===== src/rtl/onehot_mask_decoder_pkg.sv =====
// rtl/onehot_mask_decoder_pkg.sv - shared constants and state type for the one-hot mask decoder
// Purpose: the terminator code, the mask, index and count widths, and the frame
//          state enumeration used by onehot_mask_decoder and onehot_dec4.
// Ports:   none (package)
package onehot_mask_decoder_pkg;

  localparam logic [7:0] CODE_NONE = 8'hF0;
  localparam int         MASK_W    = 16;
  localparam int         IDX_W     = 4;
  localparam int         CNT_W     = 5;

  typedef enum logic [1:0] {
    IDLE  = 2'd0,
    ACCUM = 2'd1,
    DONE  = 2'd2
  } state_t;

endpackage


===== src/rtl/onehot_mask_decoder_dec4.sv =====
// rtl/onehot_mask_decoder_dec4.sv - 4-bit index to 16-bit one-hot decoder
// Purpose: combinational decode of a bit index into a word with only that bit set.
// Ports:   i_idx    - 4-bit bit index
//          o_onehot - 16-bit word with bit i_idx set, all others clear
module onehot_dec4
  import onehot_mask_decoder_pkg::*;
(
  input  logic [IDX_W-1:0]  i_idx,
  output logic [MASK_W-1:0] o_onehot
);

  localparam logic [MASK_W-1:0] ONE = {{(MASK_W-1){1'b0}}, 1'b1};

  assign o_onehot = ONE << i_idx;

endmodule


===== src/rtl/onehot_mask_decoder.sv =====
// rtl/onehot_mask_decoder.sv - rebuilds a 16-bit mask from a frame of bit-index codes
// Purpose: accepts codes 0..15 (bit indices) terminated by 8'hF0 and presents the
//          reconstructed mask, its population count and an error flag for the frame.
// Ports:   clk, rst            - clock, asynchronous active-high reset
//          in_valid/in_ready   - input code handshake
//          in_code             - 8'd0..8'd15 bit index, 8'hF0 terminator
//          out_valid/out_ready - result handshake
//          out_mask            - reconstructed mask
//          out_count           - number of bits set in out_mask
//          out_err             - invalid, duplicate or (STRICT_ORDER) out-of-order code seen
module onehot_mask_decoder
  import onehot_mask_decoder_pkg::*;
#(
  parameter bit STRICT_ORDER = 1'b1
) (
  input  logic              clk,
  input  logic              rst,
  input  logic              in_valid,
  output logic              in_ready,
  input  logic [7:0]        in_code,
  output logic              out_valid,
  input  logic              out_ready,
  output logic [MASK_W-1:0] out_mask,
  output logic [CNT_W-1:0]  out_count,
  output logic              out_err
);

  state_t             r_state;
  state_t             w_state_nxt;
  logic [MASK_W-1:0]  r_mask;
  logic [MASK_W-1:0]  w_mask_nxt;
  logic [CNT_W-1:0]   r_count;
  logic [CNT_W-1:0]   w_count_nxt;
  logic [IDX_W-1:0]   r_last;
  logic [IDX_W-1:0]   w_last_nxt;
  logic               r_err;
  logic               w_err_nxt;

  logic [MASK_W-1:0]  w_onehot;
  logic               w_accept;
  logic               w_is_none;
  logic               w_is_invalid;
  logic               w_is_dup;
  logic               w_out_of_order;

  onehot_dec4 u_dec4 (
    .i_idx    (in_code[IDX_W-1:0]),
    .o_onehot (w_onehot)
  );

  // in_ready is gated by rst so nothing looks acceptable while reset is held.
  assign in_ready  = !rst && (r_state != DONE);
  assign w_accept  = in_valid && in_ready;

  assign w_is_none      = (in_code == CODE_NONE);
  assign w_is_invalid   = !w_is_none && (in_code[7:4] != 4'h0);
  assign w_is_dup       = (r_mask & w_onehot) != '0;
  // Order is only judged against a previous index; the first index of a frame is always in order.
  assign w_out_of_order = STRICT_ORDER && (r_count != '0) && (in_code[IDX_W-1:0] >= r_last);

  always_comb begin
    w_state_nxt = r_state;
    w_mask_nxt  = r_mask;
    w_count_nxt = r_count;
    w_last_nxt  = r_last;
    w_err_nxt   = r_err;
    case (r_state)
      IDLE, ACCUM: begin
        if (w_accept) begin
          if (w_is_none) begin
            w_state_nxt = DONE;
          end else if (w_is_invalid) begin
            w_err_nxt = 1'b1;
          end else if (w_is_dup) begin
            // Duplicates never touch mask or count, which also bounds the count at 16.
            w_err_nxt = 1'b1;
          end else begin
            w_mask_nxt  = r_mask | w_onehot;
            w_count_nxt = r_count + 1'b1;
            w_last_nxt  = in_code[IDX_W-1:0];
            w_state_nxt = ACCUM;
            if (w_out_of_order) begin
              w_err_nxt = 1'b1;
            end
          end
        end
      end
      DONE: begin
        if (out_ready) begin
          w_state_nxt = IDLE;
          w_mask_nxt  = '0;
          w_count_nxt = '0;
          w_last_nxt  = '0;
          w_err_nxt   = 1'b0;
        end
      end
      default: begin
        w_state_nxt = IDLE;
      end
    endcase
  end

  always_ff @(posedge clk or posedge rst) begin
    if (rst) begin
      r_state <= IDLE;
    end else begin
      r_state <= w_state_nxt;
    end
  end

  always_ff @(posedge clk or posedge rst) begin
    if (rst) begin
      r_mask  <= '0;
      r_count <= '0;
      r_last  <= '0;
      r_err   <= 1'b0;
    end else begin
      r_mask  <= w_mask_nxt;
      r_count <= w_count_nxt;
      r_last  <= w_last_nxt;
      r_err   <= w_err_nxt;
    end
  end

  // Result fields come straight from the accumulators, which are frozen in DONE.
  assign out_valid = (r_state == DONE);
  assign out_mask  = r_mask;
  assign out_count = r_count;
  assign out_err   = r_err;

endmodule


===== config.mk =====
export PLATFORM = ihp-sg13g2
export DESIGN_NAME = onehot_mask_decoder
export DESIGN_NICKNAME = d
export VERILOG_FILES = /design/src/rtl/onehot_mask_decoder_pkg.sv /design/src/rtl/onehot_mask_decoder_dec4.sv /design/src/rtl/onehot_mask_decoder.sv
export SDC_FILE = /design/constraint.sdc
export NUM_CORES = 1
export LEC_CHECK = 0
export BUFFER_PORTS_ARGS = -buffer_cell sg13g2_buf_2
export CELL_PAD_IN_SITES_DETAIL_PLACEMENT = 2
export CELL_PAD_IN_SITES_GLOBAL_PLACEMENT = 2
export CORE_UTILIZATION = 38
export DETAILED_ROUTE_END_ITERATION = 12
export GPL_TIMING_DRIVEN = 0
export PLACE_DENSITY = 0.82
export SYNTH_ARGS = -nofsm -noshare
export SYNTH_HDL_FRONTEND = slang
export SYNTH_SLANG_ARGS = --single-unit

===== constraint.sdc =====
create_clock -name clk -period 4.35 [get_ports clk]
set_input_delay 1.305 -clock clk [delete_from_list [all_inputs] [get_ports clk]]
set_output_delay 1.305 -clock clk [all_outputs]
set_load 0.02 [all_outputs]

* Yosys cells after proc, flatten, opt, wreduce, memory -nomap -nowiden
Index checks and enable logic that the tools add are counted.
** Storage, ports and cells
- Flip-flop bits (word level) :: 28
- Input bits :: 12
- Output and inout port bits :: 24
** Operators by class
- Add/sub/neg operators :: 1
- Order comparisons :: 1
- Eq/ne operators :: 12
- Shifts and indexed selects :: 1
- Muxes and demuxes :: 31
- Bitwise gates (word level) :: 2
- Reductions and logical operators :: 15
** Operators with widths (number)
- 16-bit 2-to-1 mux :: 5
- 16-bit one-hot mux with 2 select lines :: 1
- 5-bit 2-to-1 mux :: 5
- 4-bit 2-to-1 mux :: 5
- 16-bit bitwise AND :: 1
- 16-bit bitwise OR :: 1
- 16-bit nonzero test :: 1
- 1-bit by 4-bit left shift with 16-bit output, first input constant :: 1
- 2-bit 2-to-1 mux :: 5
- 2-bit inequality test, second input constant :: 5
- 5-bit one-hot mux with 2 select lines :: 1
- 8-bit == test, second input constant :: 1
- 4-bit one-hot mux with 2 select lines :: 1
- 1-bit 2-to-1 mux :: 6
- 3-bit inequality test, second input constant :: 2
- 6-bit AND reduction :: 1
- 5-bit by 1-bit adder with 5-bit output, second input constant :: 1
- 5-bit AND reduction :: 1
- 5-bit nonzero test :: 1
- 4-bit greater-or-equal comparator :: 1
- 1-bit logical AND :: 4
- 4-bit inequality test, second input constant :: 1
- 2-bit one-hot mux with 2 select lines :: 1
- 4-bit AND reduction :: 1
- other kinds (9) :: 10

* Longest topological paths before layout
Gate-level depths: netlist (run 1).
- Depth in word-level cells :: 8
- Mapped depth :: 10
- Gate-level depth less buffers :: 8

* Hierarchy
From an unflattened synthesis (run 1), not the netlist that was laid out.
** Second synthesis, totals
- Cell total of the unflattened synthesis :: 189
- Area total of the unflattened synthesis :: 3024.2 sq um
** By module, submodules not included
- onehot_mask_decoder :: times used 1, cells each 167, area each 2784.7 sq um
- onehot_dec4 :: times used 1, cells each 22, area each 239.5 sq um

* Worst setup path after synthesis (run 1)
OpenSTA, ideal clock, no wires.
- Path kind :: input-to-output
- Start :: input port rst
- End :: output port in_ready
- Arrival time :: 1.451 ns
- Data required time :: 3.045 ns
- Slack :: 1.594 ns
- Cell stages on the path :: 1
- Path buffers :: 0
- Path through :: nor2_1
** On the way
- Cells in the longest elaborated chain, start to end :: 2
** RTL lines
- start, declared :: line onehot_mask_decoder.sv:17 : input logic rst,
- 1-bit logical NOT (no line)
- 1-bit logical AND :: line onehot_mask_decoder.sv:52 : assign in_ready = !rst && (r_state != DONE);
- end, declared :: line onehot_mask_decoder.sv:19 : output logic in_ready,
Every way passes these cells.

* Worst setup path after layout (run 1)
- Start :: input port in_code[3]
- End :: register r_last[1]
** On the way
- Cells in the longest elaborated chain, start to end :: 5
- Elaborated cells on any way between the ends :: 10
- Classes of those cells :: 4 x eq/ne; 1 x shift; 1 x bitwise; 4 x reduce/logical
** RTL lines
- start, declared :: line onehot_mask_decoder.sv:20 : input logic [7:0] in_code,
- 1-bit by 4-bit left shift with 16-bit output / 8-bit == test (equally long branches) :: line onehot_mask_decoder_dec4.sv:14, onehot_mask_decoder.sv:55
- 16-bit bitwise AND / 1-bit logical NOT (equally long branches) :: line onehot_mask_decoder.sv:57, onehot_mask_decoder.sv:56
- 16-bit nonzero test / 1-bit logical AND (equally long branches) :: line onehot_mask_decoder.sv:57, onehot_mask_decoder.sv:56
- 2-bit inequality test (no line)
- 6-bit AND reduction (no line) (*)
- end signal, assigned :: line onehot_mask_decoder.sv:120 : r_last <= w_last_nxt;
- end, declared :: line onehot_mask_decoder.sv:34 : logic [IDX_W-1:0] r_last;
Mark *: on every way between the ends. The rest lies on a longest branch, timed or not.
A chain may end at the register's enable or synchronous reset.

==> results.yml, run 1 <==
drt:
  dr.first_iter.drc_count: 100
  metal4RoutedLength_um: 207
  route.layer.metal2.wl_um: 4220
  firstDrtPassIters: 4
  detail_route.wl_per_cell_um: 31.0
  antenna_violating_nets_post_route: 0
  drt-total-wl_um: 7810
  vias_per_cell: 6.38
  vias: 1608
  wl_metal3_um: 3390
  post-route-drc-count: 0
timing:
  worst_slew_margin_rel: 0.867
  fmax_mhz: 342
  totalNegativeSetupSlack_ns: 0
  slew_violations: 0
  postLayoutSetupSlackWorst_ns: 1.42
  worst_slew_pin_slew_ns: 0.333
  setup_violations: 0
  layout_worst_path_cycle_share: 0.673
  period_needed_ns: 2.93
  rsz0062_at_grt: "false"
  final.setup_skew_ns: 0.00452
  max_fanout_violation_count: 0
  finalHoldViolCount: 0
grt:
  grt_use_total: 0.0724
  antenna_violations_before_repair: 0
  first_global_vias: 1810
  wire_length_of_the_first_global_routing_pass_um: 12400
  grt_max_degree: 9
  globalRoute.totalOverflow: 0
synthesis:
  seq_area_frac_synth: 0.454
  synth-seq-cells: 28
  synthesis.area_sq_um: 3020
  yosys_most_used_dff: "dfrbpq_1"
  synth_cell_type_count: 29
  post_synth_inst_count: 199
  synth.net_count: 211
  synth.top_cells.by_area: "dfrbpq_1 45%, a21oi_1 6.0%, nor2_1 6.0%"
  synth_top_cell_by_area: "dfrbpq_1"
  yosys_warnings: 1
  synth.most_common_cell: "dfrbpq_1"
  ys_top_cells_by_count: "28 x dfrbpq_1, 25 x nor2_1, 21 x inv_1"
  synthesis.area_per_instance_sq_um: 15.2
  post-synth-top-area-fraction: 0.454
place:
  placement.io_buffers: 34
  routabilityCongestion: 0.471
  hpwlAfterDp_um: 6350
  dp.cells: 247
  pre_cts_ws_ns: 1.23
finish:
  final-seq-area_sq_um: 1370
  fill_cells: 541
  final_nets: 266
  drive_above_1_share: 0.202
  multi_input_comb_area_sq_um: 1340
  antenna_cells: 0
  stdcell_count: 252
  layout-area-overhead-vs-synth_pct: 16.0
critical_path:
  cp_data_arrival_time_ns: 3.00
  cp_max_fo: 8
  crit_required_ns: 4.42
  timing.critical_path.to_type: "register"
  setup.worst_path.start_class: "input port"
  timing.setup.critical_path_class: "input port to register"
power:
  vdd_ir_drop_max_uv: 1860
  lkg_pwr_nw: 269
  p_per_area_nw_per_um2: 159
job:
  maxCapViolations: 0
floorplan:
  dieHeight_um: 124
  design.die.area_sq_um: 15400
  die_width_um: 124
  floorplan.tapcells: 0
  rows: 23
  initial_utilization: 0.391
  core_area_sq_um: 7720
  num_io_pins: 36
cts:
  clock_sinks: 28
  post_cts_resize_count: 0
  cts-root-to-sink-buffers: 2
  ctsRootBufferMaster: "buf_4"
  post_cts.repair.setup_buffers: 0
  clk_pin_slew_worst_paths_ns: 0.05
  cts_made_buffers: 5
  worst_skew_pair.late_latency_ns: 0.20
  cts_tree: "done"
  post_cts_hold_buffer_count: 0
  htree_num_levels: 2
run_status:
  run_status: "finished clean"
min_path:
  hp-class: "register to register"
## path summary, 6_finish.rpt
path                       cells past startpoint                       to              startpoint  slack (ns)
max in group asynchronous                      4  out_mask[2]$_DFFE_PP0P_                     rst        2.43
hold reg to reg                                1   r_state[0]$_DFFE_PP0P_  r_state[1]$_DFFE_PP0P_        0.30
hold / removal                                 1   r_state[0]$_DFFE_PP0P_  r_state[1]$_DFFE_PP0P_        0.30
min in group asynchronous                      3   r_state[0]$_DFFE_PP0P_                     rst        1.61
setup reg to reg                              11    r_last[2]$_DFFE_PP0P_  r_state[0]$_DFFE_PP0P_        2.53
setup / recovery                              13    r_last[1]$_DFFE_PP0P_              in_code[3]        1.42
## layer usage
layer / share of wire / track usage / vias up
Metal4: 0.026 / 0.00152 / 0
Metal1: - / - / 820
Metal2: 0.54 / 0.187 / 753
Metal3: 0.43 / 0.111 / 35
Metal5: 0 / 0 / -
## cell usage in the layout (no fill, tap or decap), types with 7 or more instances in the layout
cell,count
o21ai_1,12
a21oi_1,20
nand2_1,7
and2_1,8
buf_2,35
a221oi_1,9
nand4_1,8
inv_1,21
buf_1,18
nor2_1,25
nand2b_1,7
dfrbpq_1,28
nor3_1,14
## sequential cells by signal (all words and copies together), names as in the netlist
signal,count
out_mask,16
r_last,4
out_count,5
r_state,2
out_err,1
## cells by family (layout without fill, tap and decap cells)
| group | Yosys count | count (layout) | share of synthesized area |
|---|---|---|---|
| mux | 3 | 3 | 0.0180 |
| flops | 28 | 28 | 0.454 |
| buf+inv | 33 | 86 | 0.102 |
| simple gates | 87 | 87 | 0.258 |
| compound gates | 48 | 48 | 0.168 |
## critical path: stages
cell	delay, ns
buf_2	0.11
buf_8	0.09
buf_1	0.15
nand2b_1	0.18
nor3_1	0.09
a221oi_1	0.14
nand3_1	0.15
o21ai_1	0.12
buf_4	0.15
buf_8	0.09
buf_1	0.19
nand4_1	0.17
o21ai_1	0.07
## layout make-up
class	instances	share of cell area
sequential	28	0.392
multi-input combinational	138	0.382
timing repair buffer	48	0.117
buffer	12	0.0554
inverter	21	0.0326
clock buffer	5	0.0207
## where the power goes
part	internal, mW	switching, mW	total (mW)
registers	0.369	0.0110	0.380
logic	0.0325	0.0449	0.0774
clock network	0.0426	0.0551	0.0980
total	0.444	0.111	0.556
## through the flow
stage	power (mW)	hold WS [ns]	utilization	cell area, sq um
finish	0.556	0.299	0.454	3500
floorplan	0.431	0.257	-	3020
global route	0.580	0.327	0.454	3500
global placement	0.458	0.283	0.431	3330
detailed placement	0.463	0.286	0.444	3430
CTS	0.560	0.305	0.454	3500
(Power assumes the default switching activity.)
==> run 2, diff against run 1 <==
--- a/config.mk
+++ b/config.mk
@@ -5,13 +5,14 @@
 export SDC_FILE = /design/constraint.sdc
 export NUM_CORES = 1
 export LEC_CHECK = 0
+export ABC_AREA = 1
 export BUFFER_PORTS_ARGS = -buffer_cell sg13g2_buf_2
 export CELL_PAD_IN_SITES_DETAIL_PLACEMENT = 2
 export CELL_PAD_IN_SITES_GLOBAL_PLACEMENT = 2
-export CORE_UTILIZATION = 38
+export CORE_UTILIZATION = 32
 export DETAILED_ROUTE_END_ITERATION = 12
 export GPL_TIMING_DRIVEN = 0
-export PLACE_DENSITY = 0.82
+export PLACE_DENSITY = 0.73
 export SYNTH_ARGS = -nofsm -noshare
 export SYNTH_HDL_FRONTEND = slang
 export SYNTH_SLANG_ARGS = --single-unit
==> constraint.sdc (replaced) <==
create_clock -name clk -period 2.4 [get_ports clk]
set_input_delay 0.72 -clock clk [delete_from_list [all_inputs] [get_ports clk]]
set_output_delay 0.72 -clock clk [all_outputs]
set_load 0.02 [all_outputs]
==> run 2 against run 1 <==
- clock skew down 0.0033 ns
- hold slack hardly changed
- sequential share of layout area is 7.1 points lower
- non-clock buffer count rose by 27
- highest routed layer unchanged
==> results.yml, run 2 <==
grt:
  globalRoute.totalOverflow: 0
  grt_max_degree: 9
  antenna_violations_before_repair: 0
  wire_length_of_the_first_global_routing_pass_um: 15100
  first_global_vias: 2131
  grt_use_total: 0.0678
synthesis:
  synth_cell_type_count: 25
  synth.top_cells.by_area: "dfrbpq_1 38%, nand2_2 13%, nand3_1 11%"
  synth_top_cell_by_area: "dfrbpq_1"
  yosys_warnings: 1
  seq_area_frac_synth: 0.381
  synth.most_common_cell: "nand3_1"
  synthesis.area_sq_um: 3600
  post_synth_inst_count: 260
  ys_top_cells_by_count: "44 x nand3_1, 43 x nand2_2, 31 x nand2_1"
  synth.net_count: 272
  synth-seq-cells: 28
  yosys_most_used_dff: "dfrbpq_1"
  synthesis.area_per_instance_sq_um: 13.8
  post-synth-top-area-fraction: 0.381
finish:
  mostFrequentLayoutCell: "nand3_1"
  largest_register_ffs: 16
  drive_above_1_share: 0.337
  antenna_cells: 0
  final_nets: 352
  layout.cells.most_common_list: "44 x nand3_1, 43 x buf_2, 43 x nand2_2"
  layout-area-overhead-vs-synth_pct: 19.1
  stdcell_count: 338
critical_path:
  setup.worst_path.start_class: "input port"
  cp_data_arrival_time_ns: 2.45
  cp_max_fo: 8
  crit_required_ns: 2.49
  crit_path_start: "in_code[3]"
  timing.critical_path.to_type: "register"
  timing.setup.critical_path_class: "input port to register"
  regToRegStartpoint: "r_state[1]$_DFFE_PP0P_"
  number_of_cells_traversed_by_the_worst_register_to_register_path: 11
drt:
  drt-total-wl_um: 9620
  detail_route.wl_per_cell_um: 28.4
  firstDrtPassIters: 4
  dr.first_iter.drc_count: 135
  vias: 1961
  antenna_violating_nets_post_route: 0
  vias_per_cell: 5.80
  post-route-drc-count: 0
power:
  power_frac_clock: 0.132
  p_per_area_nw_per_um2: 340
  switching_share: 0.291
  total_power_mw: 1.46
  seq_power_share: 0.601
  vdd_ir_drop_max_uv: 3010
  p_switching_mw: 0.424
  proportion_of_power_drawn_by_combinational_gates: 0.267
  lkg_pwr_nw: 415
  intPower_mw: 1.03
cts:
  clk_pin_slew_worst_paths_ns: 0.06
  cts_made_buffers: 5
  cts_tree: "done"
  clock_sinks: 28
  cts-root-to-sink-buffers: 2
  htree_num_levels: 2
  ctsRootBufferMaster: "buf_4"
  worst_skew_pair.late_latency_ns: 0.20
floorplan:
  die_width_um: 141
  initial_utilization: 0.334
  floorplan.tapcells: 0
  dieHeight_um: 141
  core_area_sq_um: 10800
  num_io_pins: 36
  design.die.area_sq_um: 19900
  rows: 27
timing:
  layout_worst_path_cycle_share: 0.985
  worst_slew_pin_slew_ns: 0.243
  final.setup_skew_ns: 0.00120
  finalHoldViolCount: 0
  slew_violations: 0
  setup_violations: 0
  period_needed_ns: 2.36
  fmax_mhz: 423
  worst_slew_margin_rel: 0.903
  max_fanout_violation_count: 0
  hold-worst-slack_ns: 0.299
place:
  routabilityCongestion: 0.471
  hpwlAfterDp_um: 7290
  placement.io_buffers: 34
  dp.cells: 315
run_status:
  run_status: "finished clean"
min_path:
  hp-class: "register to register"
  min_path_cells: 2
  hp-start: "out_err$_DFFE_PP0P_"
job:
  maxCapViolations: 0
-- run 2: cell types whose count changed in the layout (fill, tap and decap cells not counted), moves of 4 or more --
cell	previous run	this run
o21ai_1	12	3
and2_1	8	0
nand2_1	7	31
nor3_1	14	4
buf_1	18	35
a221oi_1	9	0
buf_2	35	43
nand2b_1	7	0
nand3_1	3	44
nor2_1	25	18
nor2_2	0	7
nand2_2	1	43
nand4_1	8	12
-- run 2: final cells by class --
class                   count  area (sq um)
fillers                   792          6500
multi-input cells         191          1790
flip-flops and latches     28          1370
repair buffers             73           613
plain buffers              14           250
inverters                  27           185
clock buffers               5          72.6
-- run 2: routing by layer --
layer	wire length [um]	vias up	global-route usage	share of wire
Metal3	3960	31	0.102	0.41
Metal1	-	1042	-	-
Metal4	107	0	0	0.011
Metal5	0	-	0	0
Metal2	5550	888	0.178	0.58
-- run 2: final timing paths --
path | end | slack [ns]
setup reg to reg | out_mask[2]$_DFFE_PP0P_ | 0.59
max in group asynchronous | out_count[4]$_DFFE_PP0P_ | 1.19
min in group asynchronous | r_last[1]$_DFFE_PP0P_ | 1.05
hold / removal | out_err$_DFFE_PP0P_ | 0.30
hold reg to reg | out_err$_DFFE_PP0P_ | 0.30
setup / recovery | out_mask[0]$_DFFE_PP0P_ | 0.04
-- run 2: power groups by stage --
stage	clock, mW	sequential (mW)	combinational, mW
finish	0.193	0.875	0.389
global route	0.219	0.890	0.431
floorplan	0	0.914	0.197
detailed placement	0	0.887	0.387
CTS	0.196	0.877	0.392
global placement	0	0.885	0.366
-- run 2: stage by stage --
step | util | worst slack (ns) | TNS (ns) | cell area [sq um]
after floorplan | - | 0.347 | 0 | 3600
after global placement | 0.362 | -0.0849 | -1.60 | 3900
after detailed placement | 0.376 | -0.499 | -9.11 | 4060
after CTS | 0.393 | 0.0589 | 0 | 4240
after global routing | 0.397 | -0.0300 | -0.0648 | 4280
final | 0.397 | 0.0368 | 0 | 4280
-- run 2: repair_timing --
item | in CTS | in global routing
pin swaps | 1 | 2
resized for setup | 5 | 3
setup endpoints to repair | 16 | 17
setup buffers | 14 | 4
gates cloned | 0 | 0
hold buffers | 0 | 0
-- run 2: worst max-delay path, stage by stage --
cell and delay (ns):
buf_16 0.06, buf_4 0.12, inv_16 0.04, buf_16 0.06, buf_2 0.13, nand3_1 0.12
buf_1 0.09, buf_1 0.06, buf_1 0.06, buf_1 0.07, buf_1 0.07, buf_1 0.07
buf_1 0.07, buf_1 0.07, buf_1 0.08, buf_1 0.07, buf_1 0.07, buf_1 0.08
buf_1 0.08, a21oi_1 0.08, nand3_1 0.13, nand2_2 0.05
-- run 2: cells by family (layout without fill, tap and decap cells) --
logic type | Yosys count | after routing | synth area share
buffers and inverters | 41 | 119 | 0.121
and+or+nand+nor | 164 | 164 | 0.425
AOI/OAI and AO/OA | 27 | 27 | 0.0721
DFF | 28 | 28 | 0.381
==> run 3, diff against run 2 <==
--- a/config.mk
+++ b/config.mk
@@ -9,6 +9,7 @@
 export BUFFER_PORTS_ARGS = -buffer_cell sg13g2_buf_2
 export CELL_PAD_IN_SITES_DETAIL_PLACEMENT = 2
 export CELL_PAD_IN_SITES_GLOBAL_PLACEMENT = 2
+export CORE_ASPECT_RATIO = 0.75
 export CORE_UTILIZATION = 32
 export DETAILED_ROUTE_END_ITERATION = 12
 export GPL_TIMING_DRIVEN = 0
==> run 3 against run 2 <==
- via count is 3.6% lower
- clock skew rose by 0.0048 ns
- utilization is essentially flat
- sequential share of layout area rose by 0.55 points
- critical path type unchanged
- highest routed layer unchanged
==> results.yml, run 3 (synthesis results as in run 2) <==
cts:
  cts_made_buffers: 5
  clock_sinks: 28
  clk_pin_slew_worst_paths_ns: 0.05
  worst_skew_pair.late_latency_ns: 0.20
  ctsRootBufferMaster: "buf_4"
  post_cts_hold_buffer_count: 0
  cts_tree: "done"
  cts-root-to-sink-buffers: 2
  htree_num_levels: 2
finish:
  mostFrequentLayoutCell: "buf_2"
  layout.cells.most_common_list: "47 x buf_2, 44 x nand3_1, 43 x nand2_2"
  antenna_cells: 0
  fill_cells: 755
  stdcell_count: 325
  drive_above_1_share: 0.369
  final_nets: 339
  largest_register_ffs: 16
  layout-area-overhead-vs-synth_pct: 17.1
critical_path:
  max_stage_delay_ns: 0.16
  setup.worst_path.start_class: "input port"
  timing.setup.critical_path_class: "input port to register"
  cp_data_arrival_time_ns: 2.34
  cp.depth: 17
  crit_required_ns: 2.48
  crit_chain: "buf_16 -> buf_4 -> inv_16 -> buf_4 -> buf_16 -> buf_2 -> nand3_1 -> nand3b_1 -> nand2_1 -> a21oi_2 -> buf_8 -> buf_2 -> nand2_2 -> buf_8 -> buf_4 -> nand2_2 -> nand2_2"
  path_delay_family: "buffers and inverters"
  path_buf_inv: 10
  number_of_cells_traversed_by_the_worst_register_to_register_path: 13
  cp_max_fo: 8
  timing.critical_path.slowest_stage_cell: "nand3b_1"
  timing.critical_path.to_type: "register"
grt:
  antenna_violations_before_repair: 0
  grt-busiest-layer: "Metal2"
  groute.layer.metal4.usage: 0
  wire_length_of_the_first_global_routing_pass_um: 14700
  grt_max_degree: 9
  globalRoute.totalOverflow: 0
  use_metal2: 0.151
  grt_use_total: 0.0659
  global_route.usage.metal3: 0.116
  first_global_vias: 2145
timing:
  worst_slew_margin_rel: 0.891
  final.setup_skew_ns: 0.00600
  setup_violations: 0
  max_fanout_violation_count: 0
  postLayoutSetupSlackWorst_ns: 0.141
  worst_slew_pin_slew_ns: 0.273
  period_needed_ns: 2.26
  rsz0062_at_grt: "false"
  hold-worst-slack_ns: 0.292
  finalHoldViolCount: 0
  layout_worst_path_cycle_share: 0.941
  slew_violations: 0
  fmax_mhz: 443
  totalNegativeSetupSlack_ns: 0
drt:
  vias_per_cell: 5.82
  drt-total-wl_um: 9320
  firstDrtPassIters: 4
  post-route-drc-count: 0
  antenna_violating_nets_post_route: 0
  detail_route.wl_per_cell_um: 28.7
  dr.first_iter.drc_count: 124
  vias: 1890
power:
  vdd_ir_drop_max_uv: 5390
  p_per_area_nw_per_um2: 344
  lkg_pwr_nw: 413
place:
  pre_cts_ws_ns: -0.724
  routabilityCongestion: 0.456
  dp.cells: 314
  placement.io_buffers: 34
  hpwlAfterDp_um: 7360
floorplan:
  dieHeight_um: 127
  num_io_pins: 36
  core_area_sq_um: 10600
  die_width_um: 157
  floorplan.tapcells: 0
  rows: 23
  design.die.area_sq_um: 20000
  initial_utilization: 0.339
run_status:
  run_status: "finished clean"
job:
  maxCapViolations: 0
min_path:
  hp-class: "register to register"
  min_path_cells: 2
==> run 3: tightest hold or removal path: stages (launching register included) <==
cell and delay (ns):
dfrbpq_1 0.19, nand2_1 0.04, nand2_1 0.04
==> run 3: final timing paths <==
check                      slack, ns                    from                  endpoint
min reg2reg                     0.29     out_err$_DFFE_PP0P_       out_err$_DFFE_PP0P_
min in group asynchronous       0.98                     rst   out_mask[3]$_DFFE_PP0P_
max in group asynchronous       1.20                     rst  out_mask[14]$_DFFE_PP0P_
max                             0.14              in_code[3]     r_last[3]$_DFFE_PP0P_
max reg2reg                     0.73  r_state[1]$_DFFE_PP0P_     r_last[3]$_DFFE_PP0P_
min                             0.29     out_err$_DFFE_PP0P_       out_err$_DFFE_PP0P_
==> run 3: final cells by class <==
| cell class | instances | area (sq um) | share of cell area |
|---|---|---|---|
| sequential | 28 | 1370 | 0.326 |
| timing repair buffer | 60 | 541 | 0.128 |
| multi-input combinational | 191 | 1790 | 0.425 |
| buffer | 14 | 250 | 0.0595 |
| inverter | 27 | 185 | 0.0440 |
| clock buffer | 5 | 72.6 | 0.0172 |
==> run 3: repair_timing <==
item | CTS | global route
endpoints found under the setup margin | 26 | 22
setup buffers | 3 | 3
resized for setup | 10 | 6
gates cloned | 0 | 0
pin swaps | 1 | 1
==> run 3: stage by stage <==
| step | power (mW) | cell area [sq um] | util |
|---|---|---|---|
| floorplan | 1.11 | 3600 | - |
| global placement | 1.25 | 3900 | 0.368 |
| detailed placement | 1.27 | 4050 | 0.382 |
| CTS | 1.47 | 4170 | 0.393 |
| global route | 1.53 | 4210 | 0.397 |
| finish | 1.45 | 4210 | 0.397 |
==> run 3: power breakdown <==
part	switching (mW)	internal, mW
Sequential	0.0900	0.786
Combinational	0.216	0.168
Clock	0.109	0.0775
Total	0.415	1.03
==> run 3: metal layers <==
metal / wire [um] / share of wire / vias up
Metal3: 4520 / 0.49 / 9
Metal2: 4760 / 0.51 / 869
Metal4: 41 / 0.0044 / 0
Metal5: 0 / 0 / -
Metal1: - / - / 1012
